The PDK used here is ASAP7 with modified .lib files: the timing, capacitance and power values were changed, while the .lef, .gds and wire RC files are unchanged. All results below are for the modified .lib, and differ from what the original PDK gives.

==> config.mk <==
export PLATFORM = asap7
export DESIGN_NAME = m68k_bus_master
export DESIGN_NICKNAME = d
export VERILOG_FILES = /design/src/rtl/m68k_bus_pkg.sv /design/src/rtl/m68k_bus_master.sv
export SDC_FILE = /design/constraint.sdc
export NUM_CORES = 1
export LEC_CHECK = 0
export BC_NLDM_LIB_FILES = /design/modified/asap7sc7p5t_AO_RVT_FF_nldm_211120.lib /design/modified/asap7sc7p5t_INVBUF_RVT_FF_nldm_220122.lib /design/modified/asap7sc7p5t_OA_RVT_FF_nldm_211120.lib /design/modified/asap7sc7p5t_SIMPLE_RVT_FF_nldm_211120.lib /design/modified/asap7sc7p5t_SEQ_RVT_FF_nldm_220123.lib
export BUFFER_PORTS_ARGS = -buffer_cell BUFx2_ASAP7_75t_R
export CORE_ASPECT_RATIO = 1.1
export CORE_UTILIZATION = 54
export CORNER = BC
export CTS_CLUSTER_SIZE = 12
export DETAILED_ROUTE_END_ITERATION = 12
export PLACE_DENSITY = 0.85
export SLEW_MARGIN = 30
export SYNTH_ARGS = -nofsm -noshare
export SYNTH_HDL_FRONTEND = slang
export SYNTH_SLANG_ARGS = --single-unit
==> constraint.sdc <==
# times in ps, capacitances in fF
create_clock -name CLK -period 495 [get_ports CLK]
set_input_delay 99 -clock CLK [delete_from_list [all_inputs] [get_ports CLK]]
set_output_delay 99 -clock CLK [all_outputs]
set_load 0.5 [all_outputs]
==> src/rtl/m68k_bus_pkg.sv <==
// Shared definitions for the 68000-style bus initiator: FSM state encoding,
// strobe polarity and R/W levels as seen on the bus pins.
package m68k_bus_pkg;

   // 3-bit state encoding
   localparam logic [2:0] ST_IDLE       = 3'd0;
   localparam logic [2:0] ST_SETUP      = 3'd1;
   localparam logic [2:0] ST_STROBE     = 3'd2;
   localparam logic [2:0] ST_WAIT_DTACK = 3'd3;
   localparam logic [2:0] ST_RELEASE    = 3'd4;
   localparam logic [2:0] ST_RECOVER    = 3'd5;

   typedef enum logic [2:0] {
      StIdle      = ST_IDLE,
      StSetup     = ST_SETUP,
      StStrobe    = ST_STROBE,
      StWaitDtack = ST_WAIT_DTACK,
      StRelease   = ST_RELEASE,
      StRecover   = ST_RECOVER
   } bus_state_e;

   // Strobes are active-low on the bus
   localparam logic STROBE_ON  = 1'b0;
   localparam logic STROBE_OFF = 1'b1;

   localparam logic RW_READ  = 1'b1;
   localparam logic RW_WRITE = 1'b0;

endpackage

==> src/rtl/m68k_bus_master.sv <==
// 68000-style bus initiator. Converts a one-shot request into a full
// AS/UDS/LDS/RW/DTACK cycle; one outstanding cycle at a time.
// Optional feature: define BUS_TIMEOUT_EN to abort a cycle with an ERR pulse
// after TIMEOUT_CYCLES clocks without DTACK.
module m68k_bus_master
   import m68k_bus_pkg::*;
#(
   parameter int unsigned TIMEOUT_CYCLES = 255,
   parameter int unsigned SETUP_CYCLES   = 1
) (
   input  logic        CLK,
   input  logic        RST,
   input  logic        REQ,
   input  logic        REQ_RW,
   input  logic [22:0] REQ_ADDR,
   input  logic [15:0] REQ_WDATA,
   input  logic        REQ_UDS,
   input  logic        REQ_LDS,
   output logic        BUSY,
   output logic        ACK,
   output logic        ERR,
   output logic [15:0] RDATA,
   output logic [22:0] ADDR_OUT,
   output logic [15:0] DATA_OUT,
   output logic        DATA_OE,
   input  logic [15:0] DATA_IN,
   output logic        AS,
   output logic        UDS,
   output logic        LDS,
   output logic        RW,
   input  logic        DTACK
);

   // Parameter range guards, evaluated at elaboration
   if (SETUP_CYCLES < 1 || SETUP_CYCLES > 3) begin : g_bad_setup
      $error("SETUP_CYCLES must be 1..3");
   end
   if (TIMEOUT_CYCLES < 1 || TIMEOUT_CYCLES > 255) begin : g_bad_timeout
      $error("TIMEOUT_CYCLES must be 1..255");
   end

   localparam logic [1:0] SETUP_LAST = 2'(SETUP_CYCLES - 1);

   bus_state_e state_q;
   logic [1:0] setup_cnt_q;
   logic       uds_sel_q;
   logic       lds_sel_q;

`ifdef BUS_TIMEOUT_EN
   localparam logic [7:0] TMO_LAST = 8'(TIMEOUT_CYCLES - 1);
   logic [7:0] tmo_cnt_q;
   logic       timed_out_q;
`endif

   // Bus-cycle FSM; every output is a register updated here
   always_ff @(posedge CLK or posedge RST) begin
      if (RST) begin
         state_q     <= StIdle;
         setup_cnt_q <= 2'd0;
         uds_sel_q   <= STROBE_OFF;
         lds_sel_q   <= STROBE_OFF;
         BUSY        <= 1'b0;
         ACK         <= 1'b0;
         ERR         <= 1'b0;
         RDATA       <= 16'h0000;
         ADDR_OUT    <= 23'h000000;
         DATA_OUT    <= 16'h0000;
         DATA_OE     <= 1'b0;
         AS          <= STROBE_OFF;
         UDS         <= STROBE_OFF;
         LDS         <= STROBE_OFF;
         RW          <= RW_READ;
`ifdef BUS_TIMEOUT_EN
         tmo_cnt_q   <= 8'd0;
         timed_out_q <= 1'b0;
`endif
      end else begin
         ACK <= 1'b0;
         ERR <= 1'b0;
         case (state_q)
            StIdle: begin
               if (REQ) begin
                  if (REQ_UDS == STROBE_OFF && REQ_LDS == STROBE_OFF) begin
                     // No byte lane selected: reject without touching the bus
                     ERR <= 1'b1;
                  end else begin
                     ADDR_OUT    <= REQ_ADDR;
                     DATA_OUT    <= REQ_WDATA;
                     RW          <= REQ_RW;
                     uds_sel_q   <= REQ_UDS;
                     lds_sel_q   <= REQ_LDS;
                     setup_cnt_q <= 2'd0;
                     BUSY        <= 1'b1;
`ifdef BUS_TIMEOUT_EN
                     timed_out_q <= 1'b0;
`endif
                     state_q     <= StSetup;
                  end
               end
            end
            StSetup: begin
               if (setup_cnt_q == SETUP_LAST) begin
                  AS <= STROBE_ON;
                  if (RW == RW_READ) begin
                     UDS <= uds_sel_q;
                     LDS <= lds_sel_q;
                  end else begin
                     DATA_OE <= 1'b1;
                  end
                  state_q <= StStrobe;
               end else begin
                  setup_cnt_q <= setup_cnt_q + 2'd1;
               end
            end
            StStrobe: begin
               // Write data strobes trail AS by one clock so data is settled
               if (RW == RW_WRITE) begin
                  UDS <= uds_sel_q;
                  LDS <= lds_sel_q;
               end
`ifdef BUS_TIMEOUT_EN
               tmo_cnt_q <= 8'd0;
`endif
               state_q <= StWaitDtack;
            end
            StWaitDtack: begin
               if (DTACK == STROBE_ON) begin
                  if (RW == RW_READ) begin
                     RDATA <= DATA_IN;
                  end
                  state_q <= StRelease;
`ifdef BUS_TIMEOUT_EN
               end else if (tmo_cnt_q == TMO_LAST) begin
                  timed_out_q <= 1'b1;
                  state_q     <= StRelease;
               end else begin
                  tmo_cnt_q <= tmo_cnt_q + 8'd1;
`endif
               end
            end
            StRelease: begin
               AS      <= STROBE_OFF;
               UDS     <= STROBE_OFF;
               LDS     <= STROBE_OFF;
               DATA_OE <= 1'b0;
               RW      <= RW_READ;
`ifdef BUS_TIMEOUT_EN
               if (timed_out_q) begin
                  ERR <= 1'b1;
               end else begin
                  ACK <= 1'b1;
               end
`else
               ACK     <= 1'b1;
`endif
               state_q <= StRecover;
            end
            StRecover: begin
               // Responder must drop DTACK before the next cycle may begin
               if (DTACK == STROBE_OFF) begin
                  BUSY    <= 1'b0;
                  state_q <= StIdle;
               end
            end
            default: begin
               state_q <= StIdle;
            end
         endcase
      end
   end

endmodule

==> asap7_excerpts/config.mk <==
# From asap7/config.mk (excerpt)
# A value set with ?= is a default, which the design's own settings replace.
export DONT_USE_CELLS          = *x1p*_ASAP7* *xp*_ASAP7*
export DONT_USE_CELLS          += SDF* ICG*
export IO_PLACER_H             ?= M4
export IO_PLACER_V             ?= M5
export PLACE_DENSITY ?= 0.60
export MIN_ROUTING_LAYER       ?= M2
export MIN_CLK_ROUTING_LAYER   ?= M4
export MAX_ROUTING_LAYER       ?= M7
==> asap7_excerpts/tech.lef <==
# From asap7/lef/asap7_tech_1x_201209.lef (excerpt)
LAYER M1
  TYPE ROUTING ;
  DIRECTION VERTICAL ;
  PITCH 0.036 ;
  WIDTH 0.018 ;
END M1
LAYER M2
  TYPE ROUTING ;
  DIRECTION HORIZONTAL ;
  WIDTH 0.018 ;
  PITCH 0.045 0.036 ;
END M2
LAYER M3
  TYPE ROUTING ;
  DIRECTION VERTICAL ;
  PITCH 0.036 ;
  WIDTH 0.018 ;
END M3
LAYER M4
  TYPE ROUTING ;
  DIRECTION HORIZONTAL ;
  PITCH 0.048 ;
  WIDTH 0.024 ;
END M4
LAYER M5
  TYPE ROUTING ;
  DIRECTION VERTICAL ;
  PITCH 0.048 ;
  WIDTH 0.024 ;
END M5
LAYER M6
  TYPE ROUTING ;
  DIRECTION HORIZONTAL ;
  PITCH 0.064 ;
  WIDTH 0.032 ;
END M6
LAYER M7
  TYPE ROUTING ;
  DIRECTION VERTICAL ;
  PITCH 0.064 ;
  WIDTH 0.032 ;
  TYPE ROUTING ;
  DIRECTION VERTICAL ;
END M7
# From asap7/lef/asap7sc7p5t_28_R_1x_220121a.lef (excerpt)
SITE asap7sc7p5t
  CLASS CORE ;
  SIZE 0.054 BY 0.270 ;
END asap7sc7p5t
==> asap7_excerpts/setRC.tcl <==
# From asap7/setRC.tcl (excerpt)
# kohm/um and fF/um, for estimates until the routed wires are extracted.
set_layer_rc -layer M2 -resistance 4.62311E-02 -capacitance 1.84542E-01
set_layer_rc -layer M3 -resistance 3.63251E-02 -capacitance 1.53955E-01
set_layer_rc -layer M4 -resistance 2.03083E-02 -capacitance 1.89434E-01
set_layer_rc -layer M5 -resistance 1.93005E-02 -capacitance 1.71593E-01
set_layer_rc -layer M6 -resistance 1.18619E-02 -capacitance 1.76146E-01
set_layer_rc -layer M7 -resistance 1.25311E-02 -capacitance 1.47030E-01
set_wire_rc -signal -resistance 3.23151E-02 -capacitance 1.73323E-01
set_wire_rc -clock -resistance 5.13971E-02 -capacitance 1.44549E-01
==> asap7_excerpts/modified/cells.lib <==
/* Modified .lib (not the original ASAP7 values) */
/* Excerpt of the modified library that the flow read. It holds, for a selection of cell families,
   the type with the most instances after synthesis of run 1. It also covers part of the worst setup
   path after layout of run 1. Some of that path's arcs have their delay table, with only the index
   points near the path's slews and loads. Where several tables fit an arc's edges, the slowest sets
   its delay; tables that set no delay on this path are left out. The other tables are samples, cut
   to their first index points. All files have the units and conditions of the first. Other cells,
   attributes and tables are omitted. */
/* /design/modified/asap7sc7p5t_AO_RVT_FF_nldm_211120.lib (modified) */
library (asap7sc7p5t_AO_RVT_FF_nldm_211120) {
  delay_model : table_lookup;
  capacitive_load_unit (1,ff);
  leakage_power_unit : "1pW";
  time_unit : "1ps";
  voltage_unit : "1V";
  input_threshold_pct_fall : 50;
  input_threshold_pct_rise : 50;
  nom_voltage : 0.77;
  output_threshold_pct_fall : 50;
  output_threshold_pct_rise : 50;
  slew_lower_threshold_pct_fall : 10;
  slew_lower_threshold_pct_rise : 10;
  slew_upper_threshold_pct_fall : 90;
  slew_upper_threshold_pct_rise : 90;
  lu_table_template (delay_template_7x7_x1) {
    variable_1 : input_net_transition;
    variable_2 : total_output_net_capacitance;
  }
  power_lut_template (power_template_7x7_x1) {
    variable_1 : input_transition_time;
    variable_2 : total_output_net_capacitance;
  }
  cell (AO21x1_ASAP7_75t_R) {
    area : 0.08748;
    leakage_power () {
      value : 69.7128;
    }
    pin (Y) {
      direction : output;
      function : "(A1 * A2) + (B)";
      timing () {
        related_pin : "A1";
        timing_sense : positive_unate;
        timing_type : combinational;
        cell_rise (delay_template_7x7_x1) {
          index_1 ("5, 10, 20");
          index_2 ("0.72, 1.44, 2.88");
          values ( \
            "11.9363, 14.1383, 18.0824", \
            "12.7862, 14.9918, 18.9307", \
            "14.1934, 16.4394, 20.4201" \
          );
        }
      }
      internal_power () {
        related_pin : "B";
        when : "(!A1 * !A2)";
        rise_power (power_template_7x7_x1) {
          index_1 ("5, 10, 20");
          index_2 ("0.72, 1.44");
          values ( \
            "0.154458, 0.161725", \
            "0.147042, 0.153021", \
            "0.142699, 0.148119" \
          );
        }
      }
    }
    pin (A1) {
      direction : input;
      capacitance : 0.502206;
    }
    pin (A2) {
      direction : input;
      capacitance : 0.51368;
    }
    pin (B) {
      direction : input;
      capacitance : 0.513915;
    }
  }
}
/* /design/modified/asap7sc7p5t_INVBUF_RVT_FF_nldm_220122.lib (modified) */
library (asap7sc7p5t_INVBUF_RVT_FF_nldm_211120) {
  lu_table_template (delay_template_7x7_x1) {
    variable_1 : input_net_transition;
    variable_2 : total_output_net_capacitance;
  }
  cell (BUFx2_ASAP7_75t_R) {
    area : 0.0729;
    leakage_power () {
      value : 88.7182;
    }
    pin (Y) {
      direction : output;
      function : "A";
      timing () {
        related_pin : "A";
        timing_sense : positive_unate;
        timing_type : combinational;
        cell_rise (delay_template_7x7_x1) {
          index_1 ("5, 10, 20");
          index_2 ("1.44, 2.88");
          values ( \
            "10.908, 12.8739", \
            "12.2188, 14.1796", \
            "14.5415, 16.4902" \
          );
        }
      }
    }
    pin (A) {
      direction : input;
      capacitance : 0.450093;
    }
  }
  cell (INVx1_ASAP7_75t_R) {
    area : 0.04374;
    leakage_power () {
      value : 29.3546;
    }
    pin (Y) {
      direction : output;
      function : "!A";
    }
    pin (A) {
      direction : input;
      capacitance : 0.731576;
    }
  }
  cell (INVx2_ASAP7_75t_R) {
    area : 0.05832;
    pin (Y) {
      direction : output;
      function : "!A";
      timing () {
        related_pin : "A";
        timing_sense : negative_unate;
        timing_type : combinational;
        cell_fall (delay_template_7x7_x1) {
          index_1 ("40, 80");
          index_2 ("2.88, 5.76");
          values ( \
            "14.6482, 21.3166", \
            "18.5011, 27.3638" \
          );
        }
      }
    }
    pin (A) {
      direction : input;
      capacitance : 1.41288;
    }
  }
}
/* /design/modified/asap7sc7p5t_OA_RVT_FF_nldm_211120.lib (modified) */
library (asap7sc7p5t_OA_RVT_FF_nldm_211120) {
  lu_table_template (delay_template_7x7_x1) {
    variable_1 : input_net_transition;
    variable_2 : total_output_net_capacitance;
  }
  power_lut_template (power_template_7x7_x1) {
    variable_1 : input_transition_time;
    variable_2 : total_output_net_capacitance;
  }
  cell (OA21x2_ASAP7_75t_R) {
    area : 0.10206;
    leakage_power () {
      value : 74.5876;
    }
    pin (Y) {
      direction : output;
      function : "(A1 * B) + (A2 * B)";
      timing () {
        related_pin : "B";
        timing_sense : positive_unate;
        timing_type : combinational;
        when : "(A1 * !A2)";
        cell_rise (delay_template_7x7_x1) {
          index_1 ("10, 20, 40");
          index_2 ("1.44, 2.88");
          values ( \
            "13.3682, 15.3566", \
            "14.7666, 16.7523", \
            "16.9361, 18.9736" \
          );
        }
      }
      internal_power () {
        related_pin : "B";
        when : "(!A1 * A2)";
        rise_power (power_template_7x7_x1) {
          index_1 ("5, 10");
          index_2 ("1.44, 2.88");
          values ( \
            "0.159192, 0.166559", \
            "0.154866, 0.161744" \
          );
        }
      }
    }
    pin (A1) {
      direction : input;
      capacitance : 0.550338;
    }
    pin (A2) {
      direction : input;
      capacitance : 0.577156;
    }
    pin (B) {
      direction : input;
      capacitance : 0.566326;
    }
  }
}
/* /design/modified/asap7sc7p5t_SIMPLE_RVT_FF_nldm_211120.lib (modified) */
library (asap7sc7p5t_SIMPLE_RVT_FF_nldm_250407) {
  lu_table_template (delay_template_7x7) {
    variable_1 : input_net_transition;
    variable_2 : total_output_net_capacitance;
  }
  cell (AND4x1_ASAP7_75t_R) {
    area : 0.10206;
    cell_leakage_power : 79.1037;
    leakage_power () {
      value : 79.1037;
    }
    pin (Y) {
      direction : output;
      function : "(A * B * C * D)";
      timing () {
        related_pin : "A";
        timing_sense : positive_unate;
        timing_type : combinational;
        cell_rise (delay_template_7x7) {
          index_1 ("5, 10, 20");
          index_2 ("0.72, 1.44, 2.88");
          values ( \
            "15.6081, 17.9741, 21.9457", \
            "16.5574, 18.9222, 22.8839", \
            "18.6821, 21.0363, 24.986" \
          );
        }
      }
    }
    pin (A) {
      direction : input;
      capacitance : 0.565527;
    }
    pin (B) {
      direction : input;
      capacitance : 0.527919;
    }
    pin (C) {
      direction : input;
      capacitance : 0.526415;
    }
    pin (D) {
      direction : input;
      capacitance : 0.541848;
    }
  }
  cell (NAND2x1_ASAP7_75t_R) {
    area : 0.08748;
    cell_leakage_power : 85.4367;
    leakage_power () {
      value : 85.4367;
    }
    pin (Y) {
      direction : output;
      function : "(!A) + (!B)";
      timing () {
        related_pin : "B";
        timing_sense : negative_unate;
        timing_type : combinational;
        cell_rise (delay_template_7x7) {
          index_1 ("80, 160");
          index_2 ("0.72, 1.44, 2.88");
          values ( \
            "20.4396, 25.8375, 34.3663", \
            "28.955, 35.8999, 47.2582" \
          );
        }
      }
    }
    pin (A) {
      direction : input;
      capacitance : 0.873974;
    }
    pin (B) {
      direction : input;
      capacitance : 0.875246;
    }
  }
  cell (NOR3x1_ASAP7_75t_R) {
    area : 0.16038;
    cell_leakage_power : 30.5466;
    leakage_power () {
      value : 30.5466;
    }
    pin (Y) {
      direction : output;
      function : "(!A * !B * !C)";
      timing () {
        related_pin : "A";
        timing_sense : negative_unate;
        timing_type : combinational;
        cell_rise (delay_template_7x7) {
          index_1 ("5, 10, 20");
          index_2 ("0.72, 1.44");
          values ( \
            "7.85892, 10.2769", \
            "9.45505, 11.9054", \
            "11.4716, 14.6972" \
          );
        }
      }
    }
    pin (A) {
      direction : input;
      capacitance : 1.62181;
    }
    pin (B) {
      direction : input;
      capacitance : 1.57803;
    }
    pin (C) {
      direction : input;
      capacitance : 1.53364;
    }
  }
  cell (OR4x1_ASAP7_75t_R) {
    area : 0.10206;
    cell_leakage_power : 71.0217;
    leakage_power () {
      value : 71.0217;
    }
    pin (Y) {
      direction : output;
      function : "(A) + (B) + (C) + (D)";
    }
    pin (A) {
      direction : input;
      capacitance : 0.762039;
    }
    pin (B) {
      direction : input;
      capacitance : 0.711828;
    }
    pin (C) {
      direction : input;
      capacitance : 0.710307;
    }
    pin (D) {
      direction : input;
      capacitance : 0.731314;
    }
  }
  cell (OR5x2_ASAP7_75t_R) {
    area : 0.13122;
    pin (Y) {
      direction : output;
      function : "(A) + (B) + (C) + (D) + (E)";
      timing () {
        related_pin : "C";
        timing_sense : positive_unate;
        timing_type : combinational;
        cell_fall (delay_template_7x7) {
          index_1 ("20, 40, 80");
          index_2 ("23.04, 46.08, 92.16");
          values ( \
            "110.783, 152.934, 233.892", \
            "116.041, 158.163, 239.154", \
            "125.501, 167.788, 248.78" \
          );
        }
      }
    }
    pin (A) {
      direction : input;
      capacitance : 0.658025;
    }
    pin (B) {
      direction : input;
      capacitance : 0.60615;
    }
    pin (C) {
      direction : input;
      capacitance : 0.603843;
    }
    pin (D) {
      direction : input;
      capacitance : 0.603699;
    }
    pin (E) {
      direction : input;
      capacitance : 0.652387;
    }
  }
  cell (TIEHIx1_ASAP7_75t_R) {
    area : 0.04374;
    cell_leakage_power : 0.882143;
    leakage_power () {
      value : 0.882143;
    }
    pin (H) {
      direction : output;
      function : "1";
    }
  }
  cell (XOR2x2_ASAP7_75t_R) {
    area : 0.16038;
    cell_leakage_power : 178.224;
    leakage_power () {
      value : 178.224;
    }
    pin (Y) {
      direction : output;
      function : "(A * !B) + (!A * B)";
      timing () {
        related_pin : "A";
        timing_sense : non_unate;
        timing_type : combinational;
        cell_rise (delay_template_7x7) {
          index_1 ("5, 10, 20");
          index_2 ("1.44, 2.88, 5.76");
          values ( \
            "30.2775, 33.666, 39.4344", \
            "32.2007, 35.5947, 41.3619", \
            "35.5456, 38.9424, 44.7132" \
          );
        }
      }
    }
    pin (A) {
      direction : input;
      capacitance : 0.896243;
    }
    pin (B) {
      direction : input;
      capacitance : 0.973566;
    }
  }
}
/* /design/modified/asap7sc7p5t_SEQ_RVT_FF_nldm_220123.lib (modified) */
library (asap7sc7p5t_SEQ_RVT_FF_nldm_220123) {
  lu_table_template (delay_template_7x7) {
    variable_1 : input_net_transition;
    variable_2 : total_output_net_capacitance;
  }
  power_lut_template (passive_power_template_7x1) {
    variable_1 : input_transition_time;
  }
  cell (DFFASRHQNx1_ASAP7_75t_R) {
    area : 0.37908;
    leakage_power () {
      value : 179.231;
    }
    pin (QN) {
      direction : output;
      function : "IQN";
      timing () {
        related_pin : "CLK";
        timing_sense : non_unate;
        timing_type : rising_edge;
        cell_rise (delay_template_7x7) {
          index_1 ("20, 40");
          index_2 ("5.76, 11.52");
          values ( \
            "54.8003, 69.8096", \
            "58.3744, 73.3777" \
          );
        }
      }
    }
    pin (CLK) {
      direction : input;
      capacitance : 0.523278;
      internal_power () {
        when : "(!D * !RESETN * !SETN * !QN)";
        rise_power (passive_power_template_7x1) {
          index_1 ("5, 10, 20");
          values ( \
            "0.25422, 0.250542, 0.246979" \
          );
        }
      }
    }
    pin (D) {
      direction : input;
      capacitance : 0.648366;
    }
    pin (RESETN) {
      direction : input;
      capacitance : 0.835025;
    }
    pin (SETN) {
      direction : input;
      capacitance : 1.21104;
    }
    ff (IQN,IQNN) {
      clear : "!SETN";
      clocked_on : "CLK";
      next_state : "!D";
      preset : "!RESETN";
    }
  }
}
(results with the modified .lib)
# ---- Word level (Yosys, flattened, before mapping)
# Index checks and enable logic that the tools add are counted.
dict set report word_totals {
  ff_bits 70
  in_bits 62
  out_inout_bits 63
  wordCells 83
}
dict set report classes {
  n_addsub 1
  n_eq_ne 14
  n_mux 34
  bitwise_logic 2
  n_reduce_logical 17
}
# op count
set op_table {}
lappend op_table {{1-bit two-way mux} 18}
lappend op_table {{2-bit != test, second input constant} 9}
lappend op_table {{3-bit case mux with 6 select lines} 1}
lappend op_table {{3-bit two-way mux} 5}
lappend op_table {{3-bit AND reduction} 4}
lappend op_table {{4-bit AND reduction} 3}
lappend op_table {{1-bit case mux with 2 select lines} 4}
lappend op_table {{2-bit nonzero test} 4}
lappend op_table {{3-bit by 2-bit equality test with 1-bit output, second input constant} 2}
lappend op_table {{3-bit equality test, second input constant} 2}
lappend op_table {{2-bit two-way mux} 3}
lappend op_table {{1-bit case mux with 3 select lines} 2}
lappend op_table {{5-bit AND reduction} 1}
lappend op_table {{2-bit case mux with 2 select lines} 1}
lappend op_table {{3-bit by 1-bit equality test with 1-bit output, second input constant} 1}
lappend op_table {{3-bit zero test} 1}
lappend op_table {{3-bit nonzero test} 1}
lappend op_table {{2-bit by 1-bit adder with 2-bit output, second input constant} 1}
lappend op_table {{2-bit zero test} 1}
lappend op_table {{1-bit inverter} 2}
lappend op_table {{2-bit AND reduction} 1}
lappend op_table {{1-bit logical AND} 1}

# ---- Longest topological paths before layout
# Gate-level depths: netlist of run 1.
dict set report depth {
  word_depth 4
  depth_mapped 6
  ltp_nobuf 5
}

# ---- Worst setup path after synthesis of run 1
# No wires, ideal clock.
dict set report synth_path {
  path_kind {input port to flip-flop}
  from {input port DTACK}
  to {register RDATA[10]}
  setup_time_ps 13.2
  t_arrival_ps 216.5
  required_time_ps 481.8
  slack_ps 265.3
  stages 5
  path_buffers 2
  cell_sequence {BUFx6f -> OR5x2 -> BUFx6f -> NAND2x1 -> OA21x2}
}
dict set report synth_between {
  elab_chain_len 2
}
# element line
set synth_lines {}
lappend synth_lines {{start, declared} m68k_bus_master.sv:31} ;# input logic DTACK
lappend synth_lines {{1-bit inverter (no source line)} n/a}
lappend synth_lines {{3-bit AND reduction (no source line)} n/a}
lappend synth_lines {{end signal, assigned} m68k_bus_master.sv:65} ;# RDATA <= 16'h0000;
lappend synth_lines {{end signal, assigned} m68k_bus_master.sv:129} ;# RDATA <= DATA_IN;
lappend synth_lines {{end, declared} m68k_bus_master.sv:22} ;# output logic [15:0] RDATA,
# Every way passes these cells.
# A chain may end at the register's enable or synchronous reset.

# ---- Worst setup path after layout of run 1
dict set report layout_path {
  from {register state_q[2]}
  to {register RDATA[7]}
}
dict set report layout_between {
  elab_chain_len 2
}
# element line
set layout_lines {}
lappend layout_lines {{start, declared} m68k_bus_master.sv:44} ;# bus_state_e state_q;
lappend layout_lines {{start signal, assigned} m68k_bus_master.sv:58} ;# state_q <= StIdle;
lappend layout_lines {{start signal, assigned} m68k_bus_master.sv:97} ;# state_q <= StSetup;
lappend layout_lines {{start signal, assigned} m68k_bus_master.sv:110} ;# state_q <= StStrobe;
lappend layout_lines {{3-bit by 2-bit equality test with 1-bit output} m68k_bus_master.sv:80} ;# case (state_q)
lappend layout_lines {{3-bit AND reduction (no source line)} n/a}
# Every way passes these cells.

# ---- Use of the excerpt's cells after synthesis of run 1
# cell_type count total_area_um2
set synth_cell_usage {}
lappend synth_cell_usage {INVx1 71 3.106}
lappend synth_cell_usage {DFFASRHQNx1 70 26.536}
lappend synth_cell_usage {OA21x2 59 6.022}
lappend synth_cell_usage {AO21x1 43 3.762}
lappend synth_cell_usage {NAND2x1 21 1.837}
lappend synth_cell_usage {BUFx2 17 1.239}
lappend synth_cell_usage {AND4x1 6 0.612}
lappend synth_cell_usage {OR4x1 2 0.204}
lappend synth_cell_usage {NOR3x1 1 0.160}
lappend synth_cell_usage {XOR2x2 1 0.160}
lappend synth_cell_usage {OR5x2 1 0.131}
lappend synth_cell_usage {INVx2 1 0.058}
lappend synth_cell_usage {TIEHIx1 1 0.044}
lappend synth_cell_usage {{types not in the excerpt (14)} 28 3.149}
lappend synth_cell_usage {total 322 47.020}

# ---- Cell delays on the worst setup path of the routed design of run 1
# With extracted wires. A load is pins plus wire; the timer also models wire resistance, so a delay can differ from the table's value at that load.
dict set report layout_launch {
  path_kind {flip-flop to flip-flop}
  launch_clk_at_ps 37.0
}
# cell_type arc edges input_wire_delay_ps in_slew_ps load_fF cell_delay_ps
set layout_arcs {}
lappend layout_arcs {DFFASRHQNx1 CLK->QN rise->rise 0.0 22.0 8.81 62.6}
lappend layout_arcs {INVx2 A->Y rise->fall 0.6 57.8 4.80 21.3}
lappend layout_arcs {OR5x2 C->Y fall->fall 0.3 29.4 26.52 115.1}
lappend layout_arcs {NAND2x1 B->Y fall->rise 8.9 126.8 0.64 24.7}
lappend layout_arcs {OA21x2 B->Y rise->rise 0.0 26.9 0.78 14.6}
dict set report layout_capture {
  t_arrival_ps 285.2
  required_time_ps 518.7
  slack_ps 233.4
}

(results with the modified .lib)
==> results of run 1 <==
## how the worst min path moves through the flow
stage	to	depth (start not counted)	slack (ps)	from
3_3_place_gp	BUSY$_DFFE_PP0P_	1	33	BUSY$_DFFE_PP0P_
6_report	BUSY$_DFFE_PP0P_	1	34	BUSY$_DFFE_PP0P_
2_1_floorplan	BUSY$_DFFE_PP0P_	1	32	BUSY$_DFFE_PP0P_
3_5_place_dp	BUSY$_DFFE_PP0P_	1	34	BUSY$_DFFE_PP0P_
4_1_cts	BUSY$_DFFE_PP0P_	1	34	BUSY$_DFFE_PP0P_
5_1_grt	BUSY$_DFFE_PP0P_	1	36	BUSY$_DFFE_PP0P_
## critical path, delay by kind of cell (launching register included)
family	cells	cell delay (ps)
AO/OA/AOI/OAI	1	15
AND/OR/NAND/NOR	2	140
buffers and inverters	1	21
flip-flops	1	63
## stage by stage
stage,hold slack [ps],std cells
floorplan,32.2,391
global placement,33.5,566
detailed placement,33.9,566
CTS,34.4,582
global route,35.7,582
finish,34.1,582
## layout make-up
class                           count  share of cell area (%)
Timing Repair Buffer              127                    15.2
Clock inverter                      4                   0.406
Inverter                           72                    5.21
Tap cell                           70                    3.35
Clock buffer                       12                    1.98
Multi-Input combinational cell    157                    25.3
Tie cell                           70                    5.02
Sequential cell                    70                    43.5
## flip-flops by register name, summed over array words and instances, names as in the netlist
signal and count:
ACK 1, DATA_OE 1, ADDR_OUT 23, LDS 1, state_q 3, ERR 1, BUSY 1, setup_cnt_q 2
AS 1, lds_sel_q 1, RW 1, UDS 1, uds_sel_q 1, DATA_OUT 16, RDATA 16
## synthesized netlist by cell type (2+ instances only)
cell         number  area, um2
DFFASRHQNx1      70       26.5
OAI21x1           4      0.467
NAND2x1          21       1.84
AND3x1            3      0.262
OA211x2           4      0.467
BUFx2            17       1.24
AND4x1            6      0.612
BUFx3             2      0.175
AO21x1           43       3.76
INVx1            71       3.11
OA21x2           59       6.02
AOI21x1           2      0.233
BUFx6f            3      0.437
OR4x1             2      0.204
AND2x2            3      0.262
## per-layer routing
metal	track usage, %	vias to the layer above	wire length [um]
M4	3.29	82	101
M3	17.4	253	447
M7	0	-	0
M2	21.1	1869	338
M1	-	1326	-
M5	5.07	0	72
M6	0	0	0
## power by group
| part | internal [mW] | total, mW | switching [mW] |
|---|---|---|---|
| Combinational | 0.276 | 0.464 | 0.188 |
| Clock | 0.0602 | 0.135 | 0.0745 |
| Sequential | 0.281 | 0.343 | 0.0612 |
| Total | 0.618 | 0.941 | 0.324 |
## logic make-up after synthesis
family | Yosys count | share of synthesized area (%)
AOI/OAI and AO/OA | 114 | 23.9
xor gates and xnor gates | 1 | 0.341
buffers and inverters | 94 | 10.7
DFF | 70 | 56.4
other | 1 | 0.0930
and+or+nand+nor | 42 | 8.59
==> flow_summary.json, run 1 <==
{
  "setup-violations-final": 0,
  "clock_path_buffers": 2,
  "post-route-min-period_ps": 262,
  "drt.antenna.violating_nets": 0,
  "cts_root_buffer": "BUFx2",
  "power_leakage_nw": 25.2,
  "fin_ws_ps": 233,
  "fraction_of_layout_cells_with_a_size_suffix_above_1_pct": 41.6,
  "final_common_cell": "BUFx2",
  "pin_count": 125,
  "ff_latch_area_um2": 26.5,
  "postSynthCellCount": 322,
  "placementRows": 35,
  "ys_seq_area_share_pct": 56.4,
  "filler_cell_count_in_the_final_layout": 458,
  "power.density_nw_per_um2": 15400,
  "finalMaxSlewViolations": 0,
  "yosysUniqueCellTypes": 27,
  "clk_latency_ps": 37,
  "postPlaceCellArea_um2": 59.5,
  "portBuffers": 124,
  "final.setup.tns_ps": 0,
  "critPathCaptureType": "register",
  "avgViaCountPerCell": 6.07,
  "hold_buffers": 0,
  "outcome": "finished, final reports clean",
  "worstPathArrival_ps": 285,
  "timing.critical_path.required_ps": 519,
  "vias": 3530,
  "postSynthRegisterBits": 70,
  "dpl.hpwl_um": 713,
  "ys_async_rst_share_pct": 100,
  "drt-pass1-iter-count": 3,
  "crit_path_cell_trace": "INVx2 > OR5x2 > NAND2x1 > OA21x2",
  "netlist_area_um2": 47.0,
  "design.die.area_um2": 128,
  "crit_fanout": 32,
  "ys.flop_type": "DFFASRHQNx1",
  "antenna_fix_cells": 0,
  "clock_slew_at_the_register_clock_pins_of_the_worst_setup_and_hold_paths_ps": 22,
  "ys.warnings.count": 1,
  "dieHeight_um": 11.8,
  "hold_viol_final": 0,
  "numCtsBuffers": 9,
  "timing.slew.headroom_pct": 44.3,
  "worstRegToRegCells": 4,
  "ir_drop_v": 0.00363,
  "layout.cell_area.non_filler_um2": 61.0,
  "globalplace.congestion": 0.546,
  "drt_first_iter_violations": 120,
  "design.final.nets": 569,
  "post_cts_resized": 0,
  "grt_first_pass_wirelength_mm": 1.56,
  "total_routing_usage_reported_by_global_routing_pct": 9.43,
  "timing.rr.start": "state_q[2]$_DFFE_PP0P_",
  "syn2layout_area_growth_pct": 29.7,
  "report.power.total_uw": 941,
  "clkSinkCount": 70,
  "unrepaired_setup_endpoints_after_global_routing": "false",
  "reg2reg_setup_slack_ps": 233,
  "die_w_um": 10.9,
  "cp-startpoint": "state_q[2]$_DFFE_PP0P_",
  "timing.setup.critical_path_class": "register to register",
  "initial_utilization_pct": 56.2,
  "crit_end": "RDATA[7]$_DFFE_PP0P_",
  "most-common-layout-cells": "BUFx2 (133), DFFASRHQNx1 (70), TIEHIx1 (70), INVx1 (70), OA21x2 (59)",
  "worstHoldPathType": "register to register",
  "finalWirelength_um": 959,
  "grt-ovfl-total": 0,
  "clock.fmax_mhz": 3820,
  "cap_violations": 0,
  "worst_r2r_endpoint": "RDATA[7]$_DFFE_PP0P_",
  "timing.final.crit_share_pct": 52.8,
  "critical_path.startpoint_type": "register",
  "core_region_area_um2": 83.7,
  "grt_start_max_net_pins": 44,
  "slowest_delay_ps": 115,
  "number_of_global_route_vias_before_repair": 3328,
  "pre_cts_slack_ps": 209,
  "crit_slowest_cell": "OR5x2",
  "finClkSkew_ps": 3.66,
  "routed_wire_length_per_instance_um": 1.65,
  "postCtsSetupBuffers": 0,
  "syn_avg_cell_area_um2": 0.146,
  "clock_tree_from_tritoncts": "done",
  "worst_slew_pin_slew_ps": 178,
  "final_core_utilization_pct": 72.9,
  "multi_input_comb_area_um2": 15.4,
  "drc": 0,
  "clock_tree.htree_level_count": 3
}
Note: power is estimated with default switching activity, not from simulation.
==> inputs of run 2 (changes only) <==
Settings changed: ABC_AREA from default to 1, CORE_UTILIZATION 54 to 52, PLACE_DENSITY 0.85 to 0.82.
Clock period 495 ps to 250 ps, I/O delays scaled along.
(results with the modified .lib)
==> run 2 against run 1 <==
Against the previous run:
- total power increased by 97%
- sequential power up 110%
- clock skew is essentially flat
- non-clock buffer count up 2
- sequential share of layout area is 2.5 points lower
- clock-buffer cell count rose by 1
- largest power group unchanged
- area after synthesis increased by 5.6%
- maximum frequency rose by 27%
- first-iteration DRC count decreased by 42%
==> flow_summary.json, run 2 <==
{
  "top_usage_layer": "M2",
  "syn_avg_cell_area_um2": 0.148,
  "timing.critical_path.required_ps": 281,
  "cap_violations": 0,
  "report.power.total_mw": 1.85,
  "m2Wirelength_um": 306,
  "postSynthRegisterBits": 70,
  "finClkSkew_ps": 3.68,
  "postCtsSetupBuffers": 0,
  "wl_m3_um": 395,
  "finalNonFillerCells": 609,
  "clock.fmax_mhz": 4840,
  "drt_first_iter_violations": 70,
  "timing.setup.critical_path_class": "register to register",
  "clock_path_buffers": 2,
  "critPathCaptureType": "register",
  "outcome": "finished, final reports clean",
  "grt_start_max_net_pins": 55,
  "drc": 0,
  "finalMaxSlewViolations": 0,
  "power_leakage_nw": 28.4,
  "placementRows": 37,
  "final_common_cell": "BUFx2",
  "routed_wire_length_per_instance_um": 1.46,
  "dieHeight_um": 12.2,
  "initial_utilization_pct": 53.5,
  "finalWirelength_um": 891,
  "largest_reg_flops": 23,
  "syn2layout_area_growth_pct": 30.5,
  "clock_slew_at_the_register_clock_pins_of_the_worst_setup_and_hold_paths_ps": 23,
  "worstPathArrival_ps": 238,
  "final.setup.tns_ps": 0,
  "ys_async_rst_share_pct": 100,
  "clk_latency_ps": 37,
  "dpl.hpwl_um": 724,
  "core_region_area_um2": 92.8,
  "most-common-layout-cells": "BUFx2 (133), OAI21x1 (72), INVx1 (71)",
  "ys.warnings.count": 1,
  "grt_first_pass_wirelength_mm": 1.52,
  "design.final.nets": 592,
  "filler_cell_count_in_the_final_layout": 520,
  "grt_util_m3_pct": 15.3,
  "synth_top_area_share_pct": 53.4,
  "detailed_routed_wire_length_on_m4_um": 124,
  "vias": 3398,
  "drt.antenna.violating_nets": 0,
  "avgViaCountPerCell": 5.58,
  "crit_slowest_cell": "DFFASRHQNx1",
  "critical_path.startpoint_type": "register",
  "worst_slew_pin_slew_ps": 119,
  "hold_buffers": 0,
  "ir_drop_v": 0.00719,
  "timing.slew.headroom_pct": 63.0,
  "top_register": "ADDR_OUT",
  "pin_count": 125,
  "total_routing_usage_reported_by_global_routing_pct": 8.44,
  "clkSinkCount": 70,
  "clock_tree_from_tritoncts": "done",
  "unrepaired_setup_endpoints_after_global_routing": "false",
  "timing.final.crit_share_pct": 82.7,
  "ys_seq_area_share_pct": 53.4,
  "hold_viol_final": 0,
  "largest_registers": "ADDR_OUT x23, DATA_OUT x16, RDATA x16",
  "yosysUniqueCellTypes": 24,
  "power.density_nw_per_um2": 28600,
  "worstHoldPathType": "input pin to register",
  "place.detailed.instances": 593,
  "m4_usage_pct": 4.88,
  "number_of_global_route_vias_before_repair": 3423,
  "slowest_delay_ps": 68,
  "die_w_um": 11.3,
  "post-route-min-period_ps": 207,
  "numCtsBuffers": 9,
  "synthDominantAreaCellType": "DFFASRHQNx1",
  "pre_cts_slack_ps": 56.0,
  "grt-ovfl-total": 0,
  "cts_root_buffer": "BUFx2",
  "postSynthCellCount": 336,
  "setup-violations-final": 0,
  "groute.layer.m2.usage_pct": 18.2,
  "yosys-top-cells-count": "INVx1 (72), OAI21x1 (72), DFFASRHQNx1 (70)",
  "clock_tree.htree_level_count": 3,
  "final_core_utilization_pct": 69.8,
  "drt-pass1-iter-count": 3,
  "netlist_area_um2": 49.7,
  "antenna_fix_cells": 0,
  "crit_path_cell_trace": "NAND2x2 > NOR2x2 > BUFx3 > NAND2x1 > OAI21x1",
  "ys.flop_type": "DFFASRHQNx1",
  "fraction_of_layout_cells_with_a_size_suffix_above_1_pct": 30.8,
  "fin_ws_ps": 43.3,
  "ys_top_cells_by_area": "DFFASRHQNx1 (53%), OAI21x1 (17%), NAND2x1 (12%), INVx1 (6.3%), AND2x2 (1.6%)",
  "globalplace.congestion": 0.575,
  "portBuffers": 124,
  "crit_fanout": 54,
  "design.die.area_um2": 139,
  "post_cts_resized": 0
}
-- run 2: changes by cell type after synthesis, sizes merged, moves of 3 or more --
cell   delta
INV       +3
NAND2    +48
OAI21    +68
AND2      +7
OA21     -58
OA211     -4
AO21     -39
AOI22     +3
BUF       -7
AND3      +3
AND4      -4
-- run 2: through the flow --
step / hold slack (ps) / cell area (um2)
final: 21.0 / 64.8
after global routing: 17.2 / 64.8
after CTS: 19.2 / 64.8
after detailed placement: 32.8 / 63.1
after global placement: 32.6 / 63.1
after floorplan: 30.8 / 52.7
-- run 2: cell type report --
cell class	instances	area (um2)	share of cell area, %
tie	70	3.06	4.73
timing repair buffer	129	9.59	14.8
tap	74	2.16	3.33
clock inverter	3	0.204	0.315
clock buffer	13	1.44	2.23
sequential	70	26.5	41.0
multi-input combinational	175	18.4	28.4
inverter	75	3.38	5.22
-- run 2: critical path, delay by kind of cell, from the launching register on --
kind | cells | cell delay, ps
AOI/OAI and AO/OA | 1 | 9
and+or+nand+nor | 3 | 66
DFF | 1 | 68
buffers and inverters | 1 | 39
-- run 2: worst paths after layout --
kind                                               to  cells after the start                   start  slack (ps)
hold reg to reg                 uds_sel_q$_DFFE_PP1P_                      1   uds_sel_q$_DFFE_PP1P_          33
hold / removal                          ERR$_DFF_PP0_                      2                 REQ_LDS          21
min in group asynchronous  setup_cnt_q[1]$_DFFE_PP0P_                      2                     RST          31
setup reg to reg              DATA_OUT[8]$_DFFE_PP0P_                      5  state_q[2]$_DFFE_PP0P_          43
setup / recovery              DATA_OUT[8]$_DFFE_PP0P_                      5  state_q[2]$_DFFE_PP0P_          43
max in group asynchronous     ADDR_OUT[0]$_DFFE_PP0P_                      3                     RST         150
-- run 2: power by group --
| group | leakage [nW] | internal (mW) | total (mW) | switching, mW |
|---|---|---|---|---|
| combinational | 19.6 | 0.406 | 0.842 | 0.436 |
| clock | 1.28 | 0.146 | 0.294 | 0.148 |
| sequential | 7.55 | 0.539 | 0.716 | 0.177 |
-- run 2: cells by family (layout without fill, tap and decap cells) --
family                 Yosys count  in the layout  share of synthesized area (%)
and+or+nand+nor                 92             92                           17.4
buffers and inverters           90            220                           9.51
AOI/OAI and AO/OA               83             83                           19.5
DFF                             70             70                           53.4
other                            1             70                         0.0881
-- run 2: per-layer routing --
metal,part of all wire [%],vias to the layer above
M1,-,1339
M6,0,0
M2,34,1769
M5,7.3,0
M3,44,225
M4,14,65
M7,0,-
==> inputs of run 3 (changes only) <==
Settings changed: ABC_AREA 1 to 0, CORE_UTILIZATION 52 to 47, PLACE_DENSITY 0.82 to 0.79.
Clock period 250 ps to 190 ps, I/O delays scaled along.
(results with the modified .lib)
==> run 3 against run 2 <==
Against the previous run:
- non-clock buffer count increased by 8
- first-iteration DRC count is 16% lower
- clock-buffer cell count down 2
- critical endpoint is now RDATA[2]$_DFFE_PP0P_
- largest cell class unchanged
- largest power group unchanged
- highest routed layer unchanged
==> flow_summary.json, run 3 (synthesis results as in run 1) <==
{
  "finClkSkew_ps": 3.31,
  "timing.final.crit_share_pct": 90.3,
  "clock_path_buffers": 2,
  "clock_tree_from_tritoncts": "done",
  "ff_latch_area_um2": 26.5,
  "critical_path.startpoint_type": "register",
  "power_leakage_nw": 26.2,
  "total_routing_usage_reported_by_global_routing_pct": 8.45,
  "top_register": "ADDR_OUT",
  "routed_wire_length_per_instance_um": 1.61,
  "avgViaCountPerCell": 5.91,
  "unrepaired_setup_endpoints_after_global_routing": "false",
  "globalplace.congestion": 0.515,
  "crit_slowest_cell": "OR5x2",
  "clock_slew_at_the_register_clock_pins_of_the_worst_setup_and_hold_paths_ps": 22,
  "cap_violations": 0,
  "drt.antenna.violating_nets": 0,
  "post_cts_resized": 0,
  "core_region_area_um2": 97.5,
  "cts_root_buffer": "BUFx2",
  "hold_viol_final": 0,
  "grt-ovfl-total": 0,
  "timing.critical_path.required_ps": 215,
  "pin_count": 125,
  "setup-violations-final": 0,
  "final.setup.tns_ps": 0,
  "outcome": "finished, final reports clean",
  "number_of_global_route_vias_before_repair": 3427,
  "syn2layout_area_growth_pct": 31.8,
  "crit_fanout": 32,
  "power.density_nw_per_um2": 39500,
  "drt_first_iter_violations": 59,
  "die_w_um": 11.5,
  "final_common_cell": "BUFx2",
  "timing.setup.critical_path_class": "register to register",
  "ir_drop_v": 0.0110,
  "drt-pass1-iter-count": 2,
  "design.final.nets": 579,
  "report.power.total_mw": 2.45,
  "clkSinkCount": 70,
  "grt_first_pass_wirelength_mm": 1.56,
  "timing.critical_path.buf_inv": 2,
  "postCtsSetupBuffers": 0,
  "vias": 3526,
  "dpl.hpwl_um": 736,
  "crit_path_cell_trace": "INVx2 > OR5x2 > BUFx6f > NAND2x1 > OA21x2",
  "fin_ws_ps": 18.3,
  "design.die.area_um2": 144,
  "largest_registers": "ADDR_OUT x23, DATA_OUT x16, RDATA x16",
  "pre_cts_slack_ps": 15.6,
  "finalWirelength_um": 959,
  "most-common-layout-cells": "BUFx2 (133), DFFASRHQNx1 (70), TIEHIx1 (70), INVx1 (70), OA21x2 (59)",
  "multi_input_comb_area_um2": 15.4,
  "worst_slew_pin_slew_ps": 72.9,
  "clock_tree.htree_level_count": 3,
  "worstHoldPathType": "input pin to register",
  "cpLargestDelayFamily": "simple AND/OR/NAND/NOR gates",
  "reg2reg_setup_slack_ps": 18,
  "fraction_of_layout_cells_with_a_size_suffix_above_1_pct": 42.6,
  "numCtsBuffers": 9,
  "portBuffers": 124,
  "clock.fmax_mhz": 5830,
  "dieHeight_um": 12.5,
  "placementRows": 38,
  "grt_start_max_net_pins": 43,
  "antenna_fix_cells": 0,
  "filler_cell_count_in_the_final_layout": 542,
  "finalMaxSlewViolations": 0,
  "largest_reg_flops": 23,
  "slowest_delay_ps": 57,
  "post-route-min-period_ps": 172,
  "timing.slew.headroom_pct": 77.2,
  "critPathCaptureType": "register",
  "clk_latency_ps": 37,
  "drc": 0,
  "initial_utilization_pct": 48.2,
  "worstPathArrival_ps": 196,
  "hold_buffers": 0
}
run 3: cell count changes in the layout (fill, tap and decap cells not counted), sizes merged, moves of 3 or more:
cell   previous run  this run
AND2             10         3
NAND2            69        21
AOI22             3         0
OAI21            72         4
AND3              6         3
AO21              4        43
BUF             142       148
OA21              1        59
OA211             0         4
AND4              2         6
run 3: cell type report:
type | count | share of cell area (%)
Sequential cell | 70 | 42.8
Multi-Input combinational cell | 157 | 24.9
Timing Repair Buffer | 137 | 16.6
Inverter | 72 | 5.13
Tie cell | 70 | 4.94
Tap cell | 76 | 3.58
Clock buffer | 11 | 1.58
Clock inverter | 4 | 0.447
run 3: per-stage QoR:
stage	cells	util (%)	instance area, um2	hold slack [ps]
2_1_floorplan	391	-	50.1	32.2
3_3_place_gp	582	62.3	60.7	33.3
3_5_place_dp	582	62.3	60.7	33.5
4_1_cts	597	63.5	62.0	7.12
5_1_grt	597	63.5	62.0	4.04
6_report	597	63.5	62.0	8.12
run 3: worst reg2reg max path, delay by kind of cell, from the launching register on:
kind / cells / stage delay (ps)
DFF: 1 / 43
AOI/OAI and AO/OA: 1 / 13
and+or+nand+nor: 2 / 74
buffers and inverters: 2 / 29
run 3: report_power, final:
group          total (mW)  switching [mW]  leakage (nW)  internal, mW
Clock               0.313           0.192         0.860         0.122
Combinational        1.27           0.524          17.4         0.748
Sequential          0.863           0.130          7.98         0.733
Total                2.45           0.845          26.2          1.60
run 3: final timing paths:
kind                                       endpoint  cells after the start              startpoint
max                            RDATA[2]$_DFFE_PP0P_                      5  state_q[2]$_DFFE_PP0P_
min                        ADDR_OUT[21]$_DFFE_PP0P_                      2            REQ_ADDR[21]
max reg2reg                    RDATA[2]$_DFFE_PP0P_                      5  state_q[2]$_DFFE_PP0P_
min reg2reg                        BUSY$_DFFE_PP0P_                      1        BUSY$_DFFE_PP0P_
max in group asynchronous   ADDR_OUT[8]$_DFFE_PP0P_                      3                     RST
min in group asynchronous             ACK$_DFF_PP0_                      2                     RST
run 3: metal layers:
metal  vias up  wire length (um)  GRT usage, %
M7           -                 0             0
M6           0                 0             0
M5           0                56          3.48
M4          57               130          4.66
M3         252               412          15.1
M2        1872               359          18.8
M1        1345                 -             -
